$ cat config.mk
export PLATFORM = ihp-sg13g2
export DESIGN_NAME = writeback
export DESIGN_NICKNAME = d
export VERILOG_FILES = /design/src/rtl/writeback.sv
export SDC_FILE = /design/constraint.sdc
export NUM_CORES = 1
export LEC_CHECK = 0
export ABC_CLOCK_PERIOD_IN_PS = 4980
export BUFFER_PORTS_ARGS = -buffer_cell sg13g2_buf_2
export CAP_MARGIN = 20
export CORE_ASPECT_RATIO = 1.4
export CORE_MARGIN = 20
export CORE_UTILIZATION = 30
export DETAILED_ROUTE_END_ITERATION = 7
export GPL_TIMING_DRIVEN = 0
export PLACE_DENSITY = 0.64
export SYNTH_ARGS = -nofsm -noshare
export SYNTH_HDL_FRONTEND = slang
export SYNTH_SLANG_ARGS = --single-unit
$ cat constraint.sdc
create_clock -name clk -period 4.98 [get_ports clk]
set_input_delay 0.249 -clock clk [delete_from_list [all_inputs] [get_ports clk]]
set_output_delay 0.249 -clock clk [all_outputs]
set_load 0.05 [all_outputs]
$ cat src/rtl/writeback.sv
// Writeback stage: issues data-memory loads/stores over a req/ack handshake,
// aligns and extends load data, and writes results to the register file.
//
// Handshake: a request (dmem_rreq / dmem_wreq) and its address/data are raised
// together and held unchanged until the matching response (dmem_rvalid /
// dmem_wack) is seen on a rising edge. The request drops on that same edge.
// A response with no request outstanding is ignored. If no response arrives
// within TIMEOUT cycles, the request is withdrawn and bus_err pulses.
module writeback #(
  parameter int TIMEOUT = 16,
  parameter int CNT_W   = 5
) (
  input  logic        clk,
  input  logic        reset,
  input  logic [31:0] wb_result,
  input  logic        wb_memwr,
  input  logic        wb_alu2reg,
  input  logic        wb_mem2reg,
  input  logic [4:0]  wb_dst_sel,
  input  logic [1:0]  wb_raddr,
  input  logic [2:0]  wb_aluop,
  input  logic [31:0] wb_waddr,
  input  logic [3:0]  wb_wstrb,
  input  logic [31:0] wb_wdata,
  output logic        wb_stall,
  output logic        dmem_rreq,
  output logic [31:0] dmem_raddr,
  input  logic        dmem_rvalid,
  input  logic [31:0] dmem_rdata,
  output logic        dmem_wreq,
  output logic [31:0] dmem_waddr,
  output logic [3:0]  dmem_wstrb,
  output logic [31:0] dmem_wdata,
  input  logic        dmem_wack,
  output logic        reg_we,
  output logic [4:0]  reg_waddr,
  output logic [31:0] reg_wdata,
  output logic        misalign_err,
  output logic        bus_err,
  output logic [1:0]  state_dbg
);

  typedef enum logic [1:0] {
    IDLE = 2'd0,
    RD   = 2'd1,
    WR   = 2'd2
  } state_t;

  localparam bit              TO_EN   = (TIMEOUT > 0);
  localparam logic [CNT_W-1:0] TO_LAST = CNT_W'((TIMEOUT > 0) ? (TIMEOUT - 1) : 0);

  state_t           state;
  state_t           state_nxt;
  logic [CNT_W-1:0] to_cnt;
  logic [4:0]       ld_dst;
  logic [2:0]       ld_op;
  logic [1:0]       ld_lane;
  logic             ld_misaligned;
  logic             expire;

  // Select and extend the addressed byte/half; funct3 3, 6 and 7 behave as LW.
  function automatic logic [31:0] extract(input logic [2:0] op,
                                          input logic [1:0] lane,
                                          input logic [31:0] w);
    logic [7:0]  b;
    logic [15:0] h;
    logic [31:0] r;
    b = w[{lane, 3'b000} +: 8];
    h = lane[1] ? w[31:16] : w[15:0];
    case (op)
      3'd0:    r = {{24{b[7]}}, b};
      3'd4:    r = {24'd0, b};
      3'd1:    r = {{16{h[15]}}, h};
      3'd5:    r = {16'd0, h};
      default: r = w;
    endcase
    return r;
  endfunction

  // Halfword loads need an even lane, word loads (incl. aliases) lane 0.
  assign ld_misaligned = ((wb_aluop[1:0] == 2'b01) && wb_raddr[0]) ||
                         (wb_aluop[1] && (wb_raddr != 2'b00));

  assign expire    = TO_EN && (to_cnt == TO_LAST);
  assign wb_stall  = (state != IDLE);
  assign state_dbg = state;

  // State register.
  always_ff @(posedge clk or posedge reset) begin
    if (reset) state <= IDLE;
    else       state <= state_nxt;
  end

  // Next-state decode.
  always_comb begin
    state_nxt = state;
    case (state)
      IDLE: begin
        if (wb_mem2reg) begin
          if (!ld_misaligned) state_nxt = RD;
        end else if (wb_memwr) begin
          state_nxt = WR;
        end
      end
      RD:      if (dmem_rvalid || expire) state_nxt = IDLE;
      WR:      if (dmem_wack || expire)   state_nxt = IDLE;
      default: state_nxt = IDLE;
    endcase
  end

  // Timeout counter: zero while idle, so it starts from 0 on entry to RD/WR.
  always_ff @(posedge clk or posedge reset) begin
    if (reset)              to_cnt <= '0;
    else if (state == IDLE) to_cnt <= '0;
    else                    to_cnt <= to_cnt + CNT_W'(1);
  end

  // Registered memory-interface, register-file and error outputs.
  always_ff @(posedge clk or posedge reset) begin
    if (reset) begin
      dmem_rreq    <= 1'b0;
      dmem_raddr   <= '0;
      dmem_wreq    <= 1'b0;
      dmem_waddr   <= '0;
      dmem_wstrb   <= '0;
      dmem_wdata   <= '0;
      reg_we       <= 1'b0;
      reg_waddr    <= '0;
      reg_wdata    <= '0;
      misalign_err <= 1'b0;
      bus_err      <= 1'b0;
      ld_dst       <= '0;
      ld_op        <= '0;
      ld_lane      <= '0;
    end else begin
      reg_we       <= 1'b0;
      misalign_err <= 1'b0;
      bus_err      <= 1'b0;
      case (state)
        IDLE: begin
          if (wb_mem2reg) begin
            if (ld_misaligned) begin
              misalign_err <= 1'b1;
            end else begin
              ld_dst     <= wb_dst_sel;
              ld_op      <= wb_aluop;
              ld_lane    <= wb_raddr;
              dmem_raddr <= {wb_result[31:2], 2'b00};
              dmem_rreq  <= 1'b1;
            end
          end else if (wb_memwr) begin
            dmem_waddr <= wb_waddr;
            dmem_wstrb <= wb_wstrb;
            dmem_wdata <= wb_wdata;
            dmem_wreq  <= 1'b1;
          end else if (wb_alu2reg) begin
            reg_we    <= (wb_dst_sel != 5'd0);
            reg_waddr <= wb_dst_sel;
            reg_wdata <= wb_result;
          end
        end
        RD: begin
          if (dmem_rvalid) begin
            dmem_rreq <= 1'b0;
            reg_we    <= (ld_dst != 5'd0);
            reg_waddr <= ld_dst;
            reg_wdata <= extract(ld_op, ld_lane, dmem_rdata);
          end else if (expire) begin
            dmem_rreq <= 1'b0;
            bus_err   <= 1'b1;
          end
        end
        WR: begin
          if (dmem_wack) begin
            dmem_wreq <= 1'b0;
          end else if (expire) begin
            dmem_wreq <= 1'b0;
            bus_err   <= 1'b1;
          end
        end
        default: ;
      endcase
    end
  end

endmodule

==> impl_metrics.env, run 1 <==
export IMPL_maxSlewHeadroom_pct=87.5
export IMPL_endpoint="reg_wdata[31]"
export IMPL_ys_flop_type="dfrbpq_1"
export IMPL_ir_worst_vdd_v=0.00510
export IMPL_via_per_inst=6.06
export IMPL_finalSetupViolCount=0
export IMPL_maxSlewViolCount=0
export IMPL_violations="fanout limit"
export IMPL_place_hpwl_mm=32.5
export IMPL_io_buffers=291
export IMPL_clk_latency_ps=380
export IMPL_die_w_um=219
export IMPL_nets=1156
export IMPL_tightest_slew_ps=313
export IMPL_final_seq_area_mm2=0.00769
export IMPL_root_buffer="buf_8"
export IMPL_cts_inserted_buffers=49
export IMPL_tap_cells=0
export IMPL_ant_nets=0
export IMPL_dp_cells=956
export IMPL_r2r_slack_ps=3350
export IMPL_avgSynthCellArea_um2=22.6
export IMPL_clock_skew_ps=6.05
export IMPL_tns_ps=0
export IMPL_instances_no_fill=1008
export IMPL_fin_ws_ps=3350
export IMPL_dr_pass1_iters=4
export IMPL_clockBufferDepth=3
export IMPL_postCtsSetupBuffers=0
export IMPL_fmaxAchievable_ghz=0.613
export IMPL_hold_slack_ps=63.3
export IMPL_post_cts_resized=0
export IMPL_num_fill_cells=2623
export IMPL_critPathLaunchType="flip-flop"
export IMPL_synthCells=595
export IMPL_yosys_cell_types_count=33
export IMPL_overflow=0
export IMPL_die_area_mm2=0.0635
export IMPL_p_leak_nw=1760
export IMPL_fp_coreArea_mm2=0.0439
export IMPL_status="finished with violations"
export IMPL_min_period_over_period_pct=32.8
export IMPL_reg2reg_depth=9
export IMPL_clkTransAtPathRegs_ps=30
export IMPL_ys_seq_area_share_pct=57.3
export IMPL_critical_path_class="flip-flop to flip-flop"
export IMPL_drc=0
export IMPL_holdBufCountCts=0
export IMPL_multi_input_area_mm2=0.00478
export IMPL_rsz0062_at_grt="no"
export IMPL_antenna_found_initial=0
export IMPL_h_tree_depth=5
export IMPL_r2r_start="state_dbg[0]"
export IMPL_syn_cell_area_mm2=0.0134
export IMPL_startpoint="state_dbg[0]"
export IMPL_finalHoldViolations=0
export IMPL_wl_per_cell_um=39.2
export IMPL_p_per_area_mw_per_mm2=314
export IMPL_yosys_warnings=1
export IMPL_syn_to_final_growth_pct=34.8
export IMPL_gr_usage_all_layers_pct=8.16
export IMPL_grt_max_degree=17
export IMPL_totalWireLength_mm=39.5
export IMPL_endpoint_kind="flip-flop"
export IMPL_ys_ff_latch=157
export IMPL_cap_violations=0
export IMPL_io_pins=294
export IMPL_grt_pass1_wl_mm=55.6
export IMPL_r2r_end="reg_wdata[31]"
export IMPL_cp_arrival_ps=1880
export IMPL_vias=6113
export IMPL_cts_tree="built"
export IMPL_pre_cts_ws_ps=3350
export IMPL_die_y_um=290
export IMPL_cts_sinks=157
export IMPL_drv_fanout=1
export IMPL_metal3_length_mm=18.6
export IMPL_critPathMaxFanout=8
export IMPL_row_count=65
export IMPL_fin_crit_ps=1630
export IMPL_start_util_pct=30.6
export IMPL_diodes=0
export IMPL_wl_metal4_mm=1.17
export IMPL_layout_drive_gt1_share_pct=37.9
export IMPL_grt_pass1_vias=6626
export IMPL_metal2Wirelength_mm=19.6
export IMPL_required_ps=5230
export IMPL_gp_congestion=0.577
export IMPL_hold_path_class="primary input to flip-flop"
export IMPL_drtIter0Drc=338
state kept, by name, summed over array words and instances (netlist names), 2 cells and up:
register / cells
reg_waddr: 5
ld_dst: 5
reg_wdata: 32
to_cnt: 5
ld_op: 3
state_dbg: 2
ld_lane: 2
dmem_raddr: 30
dmem_wdata: 32
dmem_wstrb: 4
dmem_waddr: 32
cells in the final DEF, fill, tap and decap left out, drive strengths merged:
cell / instances
a21o: 31
a21oi: 18
a221oi: 16
a22oi: 11
and2: 4
and4: 17
buf: 460
dfrbpq: 157
inv: 19
mux2: 120
nand2: 19
nand2b: 14
nand3: 28
nand3b: 2
nand4: 2
nor2: 9
nor2b: 21
nor3: 3
nor4: 10
o21ai: 37
or2: 4
tielo: 2
xnor2: 1
xor2: 3
final cells by class:
type / count / share of cell area, %
sequential: 157 / 42.5
buffer: 51 / 4.78
timing repair buffer: 360 / 17.4
tie: 2 / 0.0802
inverter: 16 / 0.491
clock buffer: 49 / 8.31
multi-input combinational: 370 / 26.4
clock inverter: 3 / 0.0902
routing by layer:
metal	vias up	share of wire [%]	track usage [%]
Metal1	3101	-	-
Metal2	2885	50	19.3
Metal3	122	47	13.6
Metal4	5	3.0	0.399
Metal5	-	0.043	0
worst max-delay path, cell delays in order (launching register included):
cell,delay (ps)
dfrbpq_1,240
buf_16,110
nor2b_1,100
buf_2,90
buf_1,210
buf_4,180
buf_1,210
nand3_1,150
and4_1,130
o21ai_1,70
synth_stat cells, types with 8 or more instances:
cell | number | area share, %
nand2_1 | 18 | 0.97
a221oi_1 | 16 | 1.7
nand2b_1 | 14 | 0.95
buf_2 | 14 | 0.95
o21ai_1 | 37 | 2.5
buf_1 | 15 | 0.81
a21oi_1 | 17 | 1.1
nor4_1 | 10 | 0.81
nor2b_1 | 20 | 1.4
dfrbpq_1 | 157 | 57
and4_1 | 17 | 1.8
a21o_1 | 31 | 2.9
mux2_1 | 120 | 16
a22oi_1 | 11 | 0.89
nand3_1 | 28 | 1.9
buf_16 | 8 | 2.7
inv_1 | 15 | 0.61
stage by stage:
step,total power [mW],utilization (%),area (um^2)
after detailed placement,4.32,37.8,16600
after global routing,5.91,41.3,18100
final,5.69,41.3,18100
after CTS,5.73,41.3,18100
after floorplan,3.71,-,13400
after global placement,4.29,36.6,16100
worst min-delay path by stage:
stage               depth (start not counted)  slack [ps]    startpoint             to
finish                                      2          60   wb_wdata[7]  dmem_wdata[7]
global route                                2          10   wb_wdata[7]  dmem_wdata[7]
CTS                                         2          30   wb_waddr[5]  dmem_waddr[5]
detailed placement                          2         280  reg_wdata[3]   reg_wdata[3]
global placement                            2         280  reg_wdata[2]   reg_wdata[2]
floorplan                                   1         280     to_cnt[0]      to_cnt[0]
logic make-up after synthesis:
family / after synthesis / synth area share (%)
buf+inv: 67 / 7.11
compound gates: 113 / 9.31
xor+xnor: 4 / 0.432
mux: 120 / 16.2
flops: 157 / 57.3
other cells: 1 / 0.0540
simple gates: 133 / 9.62
power by group:
part           switching, mW  total, mW  internal (mW)
Clock                  0.438       1.39          0.954
Combinational           1.20       1.82          0.628
Sequential             0.153       2.47           2.32
Total                   1.79       5.69           3.90
Power figures use the tool's default switching activity.
==> inputs of run 2 (changes only) <==
--- a/config.mk
+++ b/config.mk
@@ -5,7 +5,7 @@
 export SDC_FILE = /design/constraint.sdc
 export NUM_CORES = 1
 export LEC_CHECK = 0
-export ABC_CLOCK_PERIOD_IN_PS = 4980
+export ABC_CLOCK_PERIOD_IN_PS = 1500
 export BUFFER_PORTS_ARGS = -buffer_cell sg13g2_buf_2
 export CAP_MARGIN = 20
 export CORE_ASPECT_RATIO = 1.4
@@ -13,7 +13,7 @@
 export CORE_UTILIZATION = 30
 export DETAILED_ROUTE_END_ITERATION = 7
 export GPL_TIMING_DRIVEN = 0
-export PLACE_DENSITY = 0.64
+export PLACE_DENSITY = 0.66
 export SYNTH_ARGS = -nofsm -noshare
 export SYNTH_HDL_FRONTEND = slang
 export SYNTH_SLANG_ARGS = --single-unit
==> constraint.sdc (replaced) <==
create_clock -name clk -period 1.5 [get_ports clk]
set_input_delay 0.075 -clock clk [delete_from_list [all_inputs] [get_ports clk]]
set_output_delay 0.075 -clock clk [all_outputs]
set_load 0.05 [all_outputs]
==> impl_metrics.env, run 2 (same netlist as run 1, synthesis figures left out) <==
export IMPL_num_fill_cells=2440
export IMPL_reg2reg_depth=9
export IMPL_cts_sinks=157
export IMPL_ir_worst_vdd_v=0.0123
export IMPL_syn_to_final_growth_pct=50.3
export IMPL_diodes=0
export IMPL_clk_latency_ps=380
export IMPL_via_per_inst=5.98
export IMPL_final_common_cell="buf_2"
export IMPL_io_buffers=291
export IMPL_hold_path_class="primary input to flip-flop"
export IMPL_wl_per_cell_um=38.0
export IMPL_r2r_slack_ps=70
export IMPL_grt_max_degree=17
export IMPL_violations="fanout limit"
export IMPL_fmaxAchievable_ghz=0.698
export IMPL_drv_fanout=1
export IMPL_whs_endpoint="reg_wdata[15]"
export IMPL_top_regs="dmem_waddr x32, dmem_wdata x32, reg_wdata x32"
export IMPL_dp_cells=956
export IMPL_cap_violations=0
export IMPL_p_per_area_mw_per_mm2=953
export IMPL_cp_arrival_ps=1680
export IMPL_pre_cts_ws_ps=-200
export IMPL_finalSetupViolCount=0
export IMPL_maxSlewViolCount=0
export IMPL_clkTransAtPathRegs_ps=30
export IMPL_place_area_mm2=0.0166
export IMPL_gr_usage_all_layers_pct=8.79
export IMPL_final_seq_area_mm2=0.00769
export IMPL_gp_congestion=0.584
export IMPL_endpoint_kind="flip-flop"
export IMPL_p_total_mw=19.2
export IMPL_r2r_end="reg_wdata[16]"
export IMPL_overflow=0
export IMPL_maxSlewHeadroom_pct=87.2
export IMPL_status="finished with violations"
export IMPL_fin_ws_ps=67.5
export IMPL_antenna_found_initial=0
export IMPL_row_count=65
export IMPL_cts_tree="built"
export IMPL_fin_crit_ps=1430
export IMPL_critPathMaxFanout=8
export IMPL_clockBufferDepth=3
export IMPL_fp_coreArea_mm2=0.0439
export IMPL_drc=0
export IMPL_root_buffer="buf_8"
export IMPL_tns_ps=0
export IMPL_io_pins=294
export IMPL_nets=1280
export IMPL_r2r_start="ld_lane[1]"
export IMPL_grtUsagemetal3_pct=14.0
export IMPL_cts_inserted_buffers=49
export IMPL_die_y_um=290
export IMPL_grtUsagemetal4_pct=0.551
export IMPL_h_tree_depth=5
export IMPL_place_hpwl_mm=32.2
export IMPL_totalWireLength_mm=43.1
export IMPL_critPathLaunchType="flip-flop"
export IMPL_grt_busiest_layer="Metal2"
export IMPL_critical_path_class="flip-flop to flip-flop"
export IMPL_metal2_usage_pct=21.4
export IMPL_min_period_over_period_pct=95.5
export IMPL_fin_area_mm2=0.0202
export IMPL_layout_common_cells="buf_2 (318), dfrbpq_1 (156), dlygate4sd3_1 (124)"
export IMPL_vias=6766
export IMPL_ant_nets=0
export IMPL_min_from="dmem_rdata[15]"
export IMPL_layout_drive_gt1_share_pct=35.3
export IMPL_die_w_um=219
export IMPL_p_leak_nw=1680
export IMPL_grt_pass1_vias=7216
export IMPL_instances_no_fill=1132
export IMPL_tap_cells=0
export IMPL_die_area_mm2=0.0635
export IMPL_tightest_slew_ps=322
export IMPL_start_util_pct=30.6
export IMPL_finalHoldViolations=0
export IMPL_hold_path_depth=3
export IMPL_clock_skew_ps=9.19
export IMPL_multi_input_area_mm2=0.00478
export IMPL_rsz0062_at_grt="no"
export IMPL_drtIter0Drc=348
export IMPL_required_ps=1740
export IMPL_postCtsSetupBuffers=0
export IMPL_grt_pass1_wl_mm=60.5
export IMPL_dr_pass1_iters=4
## run 2: changes by cell type in the layout (fill, tap and decap cells not counted), sizes merged
cell	change
dlygate4sd3	+124
## run 2: final cells by class
class | count | share of cell area (%)
Buffer | 51 | 4.33
Tie cell | 2 | 0.0719
Sequential cell | 157 | 38.1
Inverter | 16 | 0.467
Clock inverter | 3 | 0.0809
Multi-Input combinational cell | 370 | 23.7
Timing Repair Buffer | 484 | 25.8
Clock buffer | 49 | 7.45
## run 2: what timing repair did
| action | in CTS | in global routing |
|---|---|---|
| pin swaps | 1 | 1 |
| gates cloned | 0 | 0 |
| hold endpoints to repair | 136 | 0 |
| setup endpoints to repair | 17 | 76 |
| hold buffers | 124 | 0 |
| gates resized for setup | 6 | 15 |
## run 2: worst max path at each step
| stage | from | endpoint | slack (ps) | cells past startpoint |
|---|---|---|---|---|
| detailed placement | state_dbg[0] | reg_wdata[31] | -200 | 9 |
| global placement | reset | reg_wdata[15] | 80 | 2 |
| global route | ld_lane[1] | reg_wdata[31] | 8 | 9 |
| floorplan | state_dbg[0] | reg_wdata[10] | 310 | 7 |
| CTS | state_dbg[0] | reg_wdata[31] | 4 | 9 |
| finish | ld_lane[1] | reg_wdata[16] | 70 | 9 |
## run 2: worst max-delay path: stages, from the launching register on
cell,delay (ps)
dfrbpq_1,190
buf_8,70
buf_2,130
mux2_1,190
nand2_1,50
a21o_1,140
buf_2,140
buf_4,110
buf_1,190
o21ai_1,80
## run 2: stage by stage
step / util, % / hold slack (ps)
detailed placement: 37.8 / 269
global placement: 36.7 / 268
finish: 46.0 / 36.9
floorplan: - / 189
CTS: 45.9 / 14.6
global route: 46.0 / 21.8
## run 2: power by group
group | total [mW] | internal, mW | switching [mW]
Combinational | 6.34 | 2.28 | 4.06
Sequential | 8.23 | 7.69 | 0.544
Clock | 4.66 | 3.17 | 1.49
## run 2: layer usage
metal / vias up / routed length, um / share of wire (%)
Metal4: 0 / 1920 / 4.4
Metal1: 3351 / - / -
Metal3: 164 / 19600 / 46
Metal5: - / 0 / 0
Metal2: 3251 / 21500 / 50
==> inputs of run 3 (changes only) <==
--- a/config.mk
+++ b/config.mk
@@ -13,7 +13,7 @@
 export CORE_UTILIZATION = 30
 export DETAILED_ROUTE_END_ITERATION = 7
 export GPL_TIMING_DRIVEN = 0
-export PLACE_DENSITY = 0.66
+export PLACE_DENSITY = 0.64
 export SYNTH_ARGS = -nofsm -noshare
 export SYNTH_HDL_FRONTEND = slang
 export SYNTH_SLANG_ARGS = --single-unit
==> impl_metrics.env, run 3 (same netlist as run 1, synthesis figures left out) <==
export IMPL_status="finished with violations"
export IMPL_violations="fanout limit"
export IMPL_h_tree_depth=5
export IMPL_p_per_area_mw_per_mm2=951
export IMPL_clock_skew_ps=19.5
export IMPL_ir_worst_vdd_v=0.00967
export IMPL_reg2reg_depth=8
export IMPL_r2r_slack_ps=100
export IMPL_clk_latency_ps=380
export IMPL_r2r_start="state_dbg[0]"
export IMPL_layout_drive_gt1_share_pct=35.3
export IMPL_vias=6792
export IMPL_grt_pass1_vias=7231
export IMPL_cap_violations=0
export IMPL_dp_cells=955
export IMPL_antenna_found_initial=0
export IMPL_maxSlewViolCount=0
export IMPL_drv_fanout=1
export IMPL_cp_arrival_ps=1640
export IMPL_gr_usage_all_layers_pct=8.90
export IMPL_metal2_usage_pct=22.4
export IMPL_pwr_share_clk_pct=24.1
export IMPL_p_seq_share_pct=42.8
export IMPL_required_ps=1740
export IMPL_final_common_cell="buf_2"
export IMPL_postCtsSetupBuffers=0
export IMPL_finalSetupViolCount=0
export IMPL_drtIter0Drc=356
export IMPL_fin_crit_ps=1400
export IMPL_layout_common_cells="buf_2 (319), dfrbpq_1 (157), dlygate4sd3_1 (126)"
export IMPL_clockBufferDepth=3
export IMPL_grt_busiest_layer="Metal2"
export IMPL_r2r_end="reg_wdata[2]"
export IMPL_overflow=0
export IMPL_rsz0062_at_grt="no"
export IMPL_critPathMaxFanout=8
export IMPL_grtUsagemetal4_pct=0.131
export IMPL_grt_max_degree=17
export IMPL_via_per_inst=5.99
export IMPL_critical_path_class="flip-flop to flip-flop"
export IMPL_p_comb_share_pct=33.1
export IMPL_top_regs="dmem_waddr x32, dmem_wdata x32, reg_wdata x32"
export IMPL_critPathLaunchType="flip-flop"
export IMPL_dr_pass1_iters=4
export IMPL_diodes=0
export IMPL_cts_sinks=157
export IMPL_instances_no_fill=1133
export IMPL_whs_endpoint="reg_wdata[1]"
export IMPL_tap_cells=0
export IMPL_fp_coreArea_mm2=0.0439
export IMPL_multi_input_area_mm2=0.00478
export IMPL_internal_power_mw=13.1
export IMPL_nets=1281
export IMPL_totalWireLength_mm=43.3
export IMPL_place_area_mm2=0.0166
export IMPL_cts_tree="built"
export IMPL_io_buffers=291
export IMPL_final_seq_area_mm2=0.00769
export IMPL_gp_congestion=0.580
export IMPL_p_leak_nw=1680
export IMPL_p_sw_share_pct=31.6
export IMPL_num_fill_cells=2441
export IMPL_syn_to_final_growth_pct=50.4
export IMPL_min_period_over_period_pct=93.7
export IMPL_hold_path_depth=4
export IMPL_finalHoldViolations=0
export IMPL_fin_area_mm2=0.0202
export IMPL_tightest_slew_ps=330
export IMPL_min_from="dmem_rdata[1]"
export IMPL_grtUsagemetal3_pct=13.9
export IMPL_wl_per_cell_um=38.2
export IMPL_ant_nets=0
export IMPL_die_w_um=219
export IMPL_hold_path_class="primary input to flip-flop"
export IMPL_root_buffer="buf_8"
export IMPL_place_hpwl_mm=32.6
export IMPL_clkTransAtPathRegs_ps=30
export IMPL_p_sw_mw=6.07
export IMPL_die_y_um=290
export IMPL_drc=0
export IMPL_cts_inserted_buffers=49
export IMPL_die_area_mm2=0.0635
export IMPL_io_pins=294
export IMPL_maxSlewHeadroom_pct=86.8
export IMPL_row_count=65
export IMPL_grt_pass1_wl_mm=60.9
export IMPL_fmaxAchievable_ghz=0.712
export IMPL_endpoint_kind="flip-flop"
export IMPL_p_total_mw=19.2
export IMPL_start_util_pct=30.6
export IMPL_tns_ps=0
==> run 3: layer usage <==
layer / vias up / wire [um]
Metal1: 3348 / -
Metal2: 3297 / 22700
Metal3: 147 / 19500
Metal4: 0 / 1090
Metal5: - / 0
==> run 3: stage by stage <==
step                util, %  setup slack (ps)  hold slack, ps
floorplan                 -               307             189
global placement       36.7              82.6             267
detailed placement     37.8              -120             268
CTS                    45.9              7.41            26.6
global route           46.0            0.0678            11.0
finish                 46.0              95.1            41.4
==> run 3: worst max-delay path by stage <==
| stage | startpoint | to | cells past startpoint |
|---|---|---|---|
| 6_report | state_dbg[0] | reg_wdata[2] | 8 |
| 5_1_grt | state_dbg[0] | reg_wdata[17] | 8 |
| 4_1_cts | state_dbg[0] | dmem_wstrb[3] | 8 |
| 3_5_place_dp | state_dbg[0] | reg_wdata[16] | 9 |
| 3_3_place_gp | reset | dmem_raddr[2] | 2 |
| 2_1_floorplan | state_dbg[0] | reg_wdata[10] | 7 |
==> run 3: worst max-delay path: stages, from the launching register on <==
cell	delay (ps)
dfrbpq_1	230
buf_16	100
and2_1	100
a21o_1	90
buf_2	120
buf_2	130
buf_1	240
nand3_1	130
o21ai_1	130
==> run 3: cell type report <==
class	count	area share [%]
plain buffers	51	4.28
multi-input cells	370	23.6
repair buffers	485	25.9
clock inverters	3	0.0808
clock buffers	49	7.45
tie cells	2	0.0719
inverters	16	0.467
flip-flops and latches	157	38.1
==> run 3: timing repair <==
item	4_1_cts	5_1_grt
pin swaps	0	3
endpoints found under the setup margin	17	99
endpoints found under the hold margin	136	1
hold buffers	125	1
gates resized for setup	6	14
==> run 3: power by group through the flow <==
stage / combinational [mW] / clock [mW] / sequential, mW
finish: 6.35 / 4.63 / 8.23
global route: 6.69 / 4.87 / 8.34
CTS: 6.35 / 4.67 / 8.21
detailed placement: 6.12 / 0 / 8.23
global placement: 5.96 / 0 / 8.20
floorplan: 1.75 / 0 / 10.5
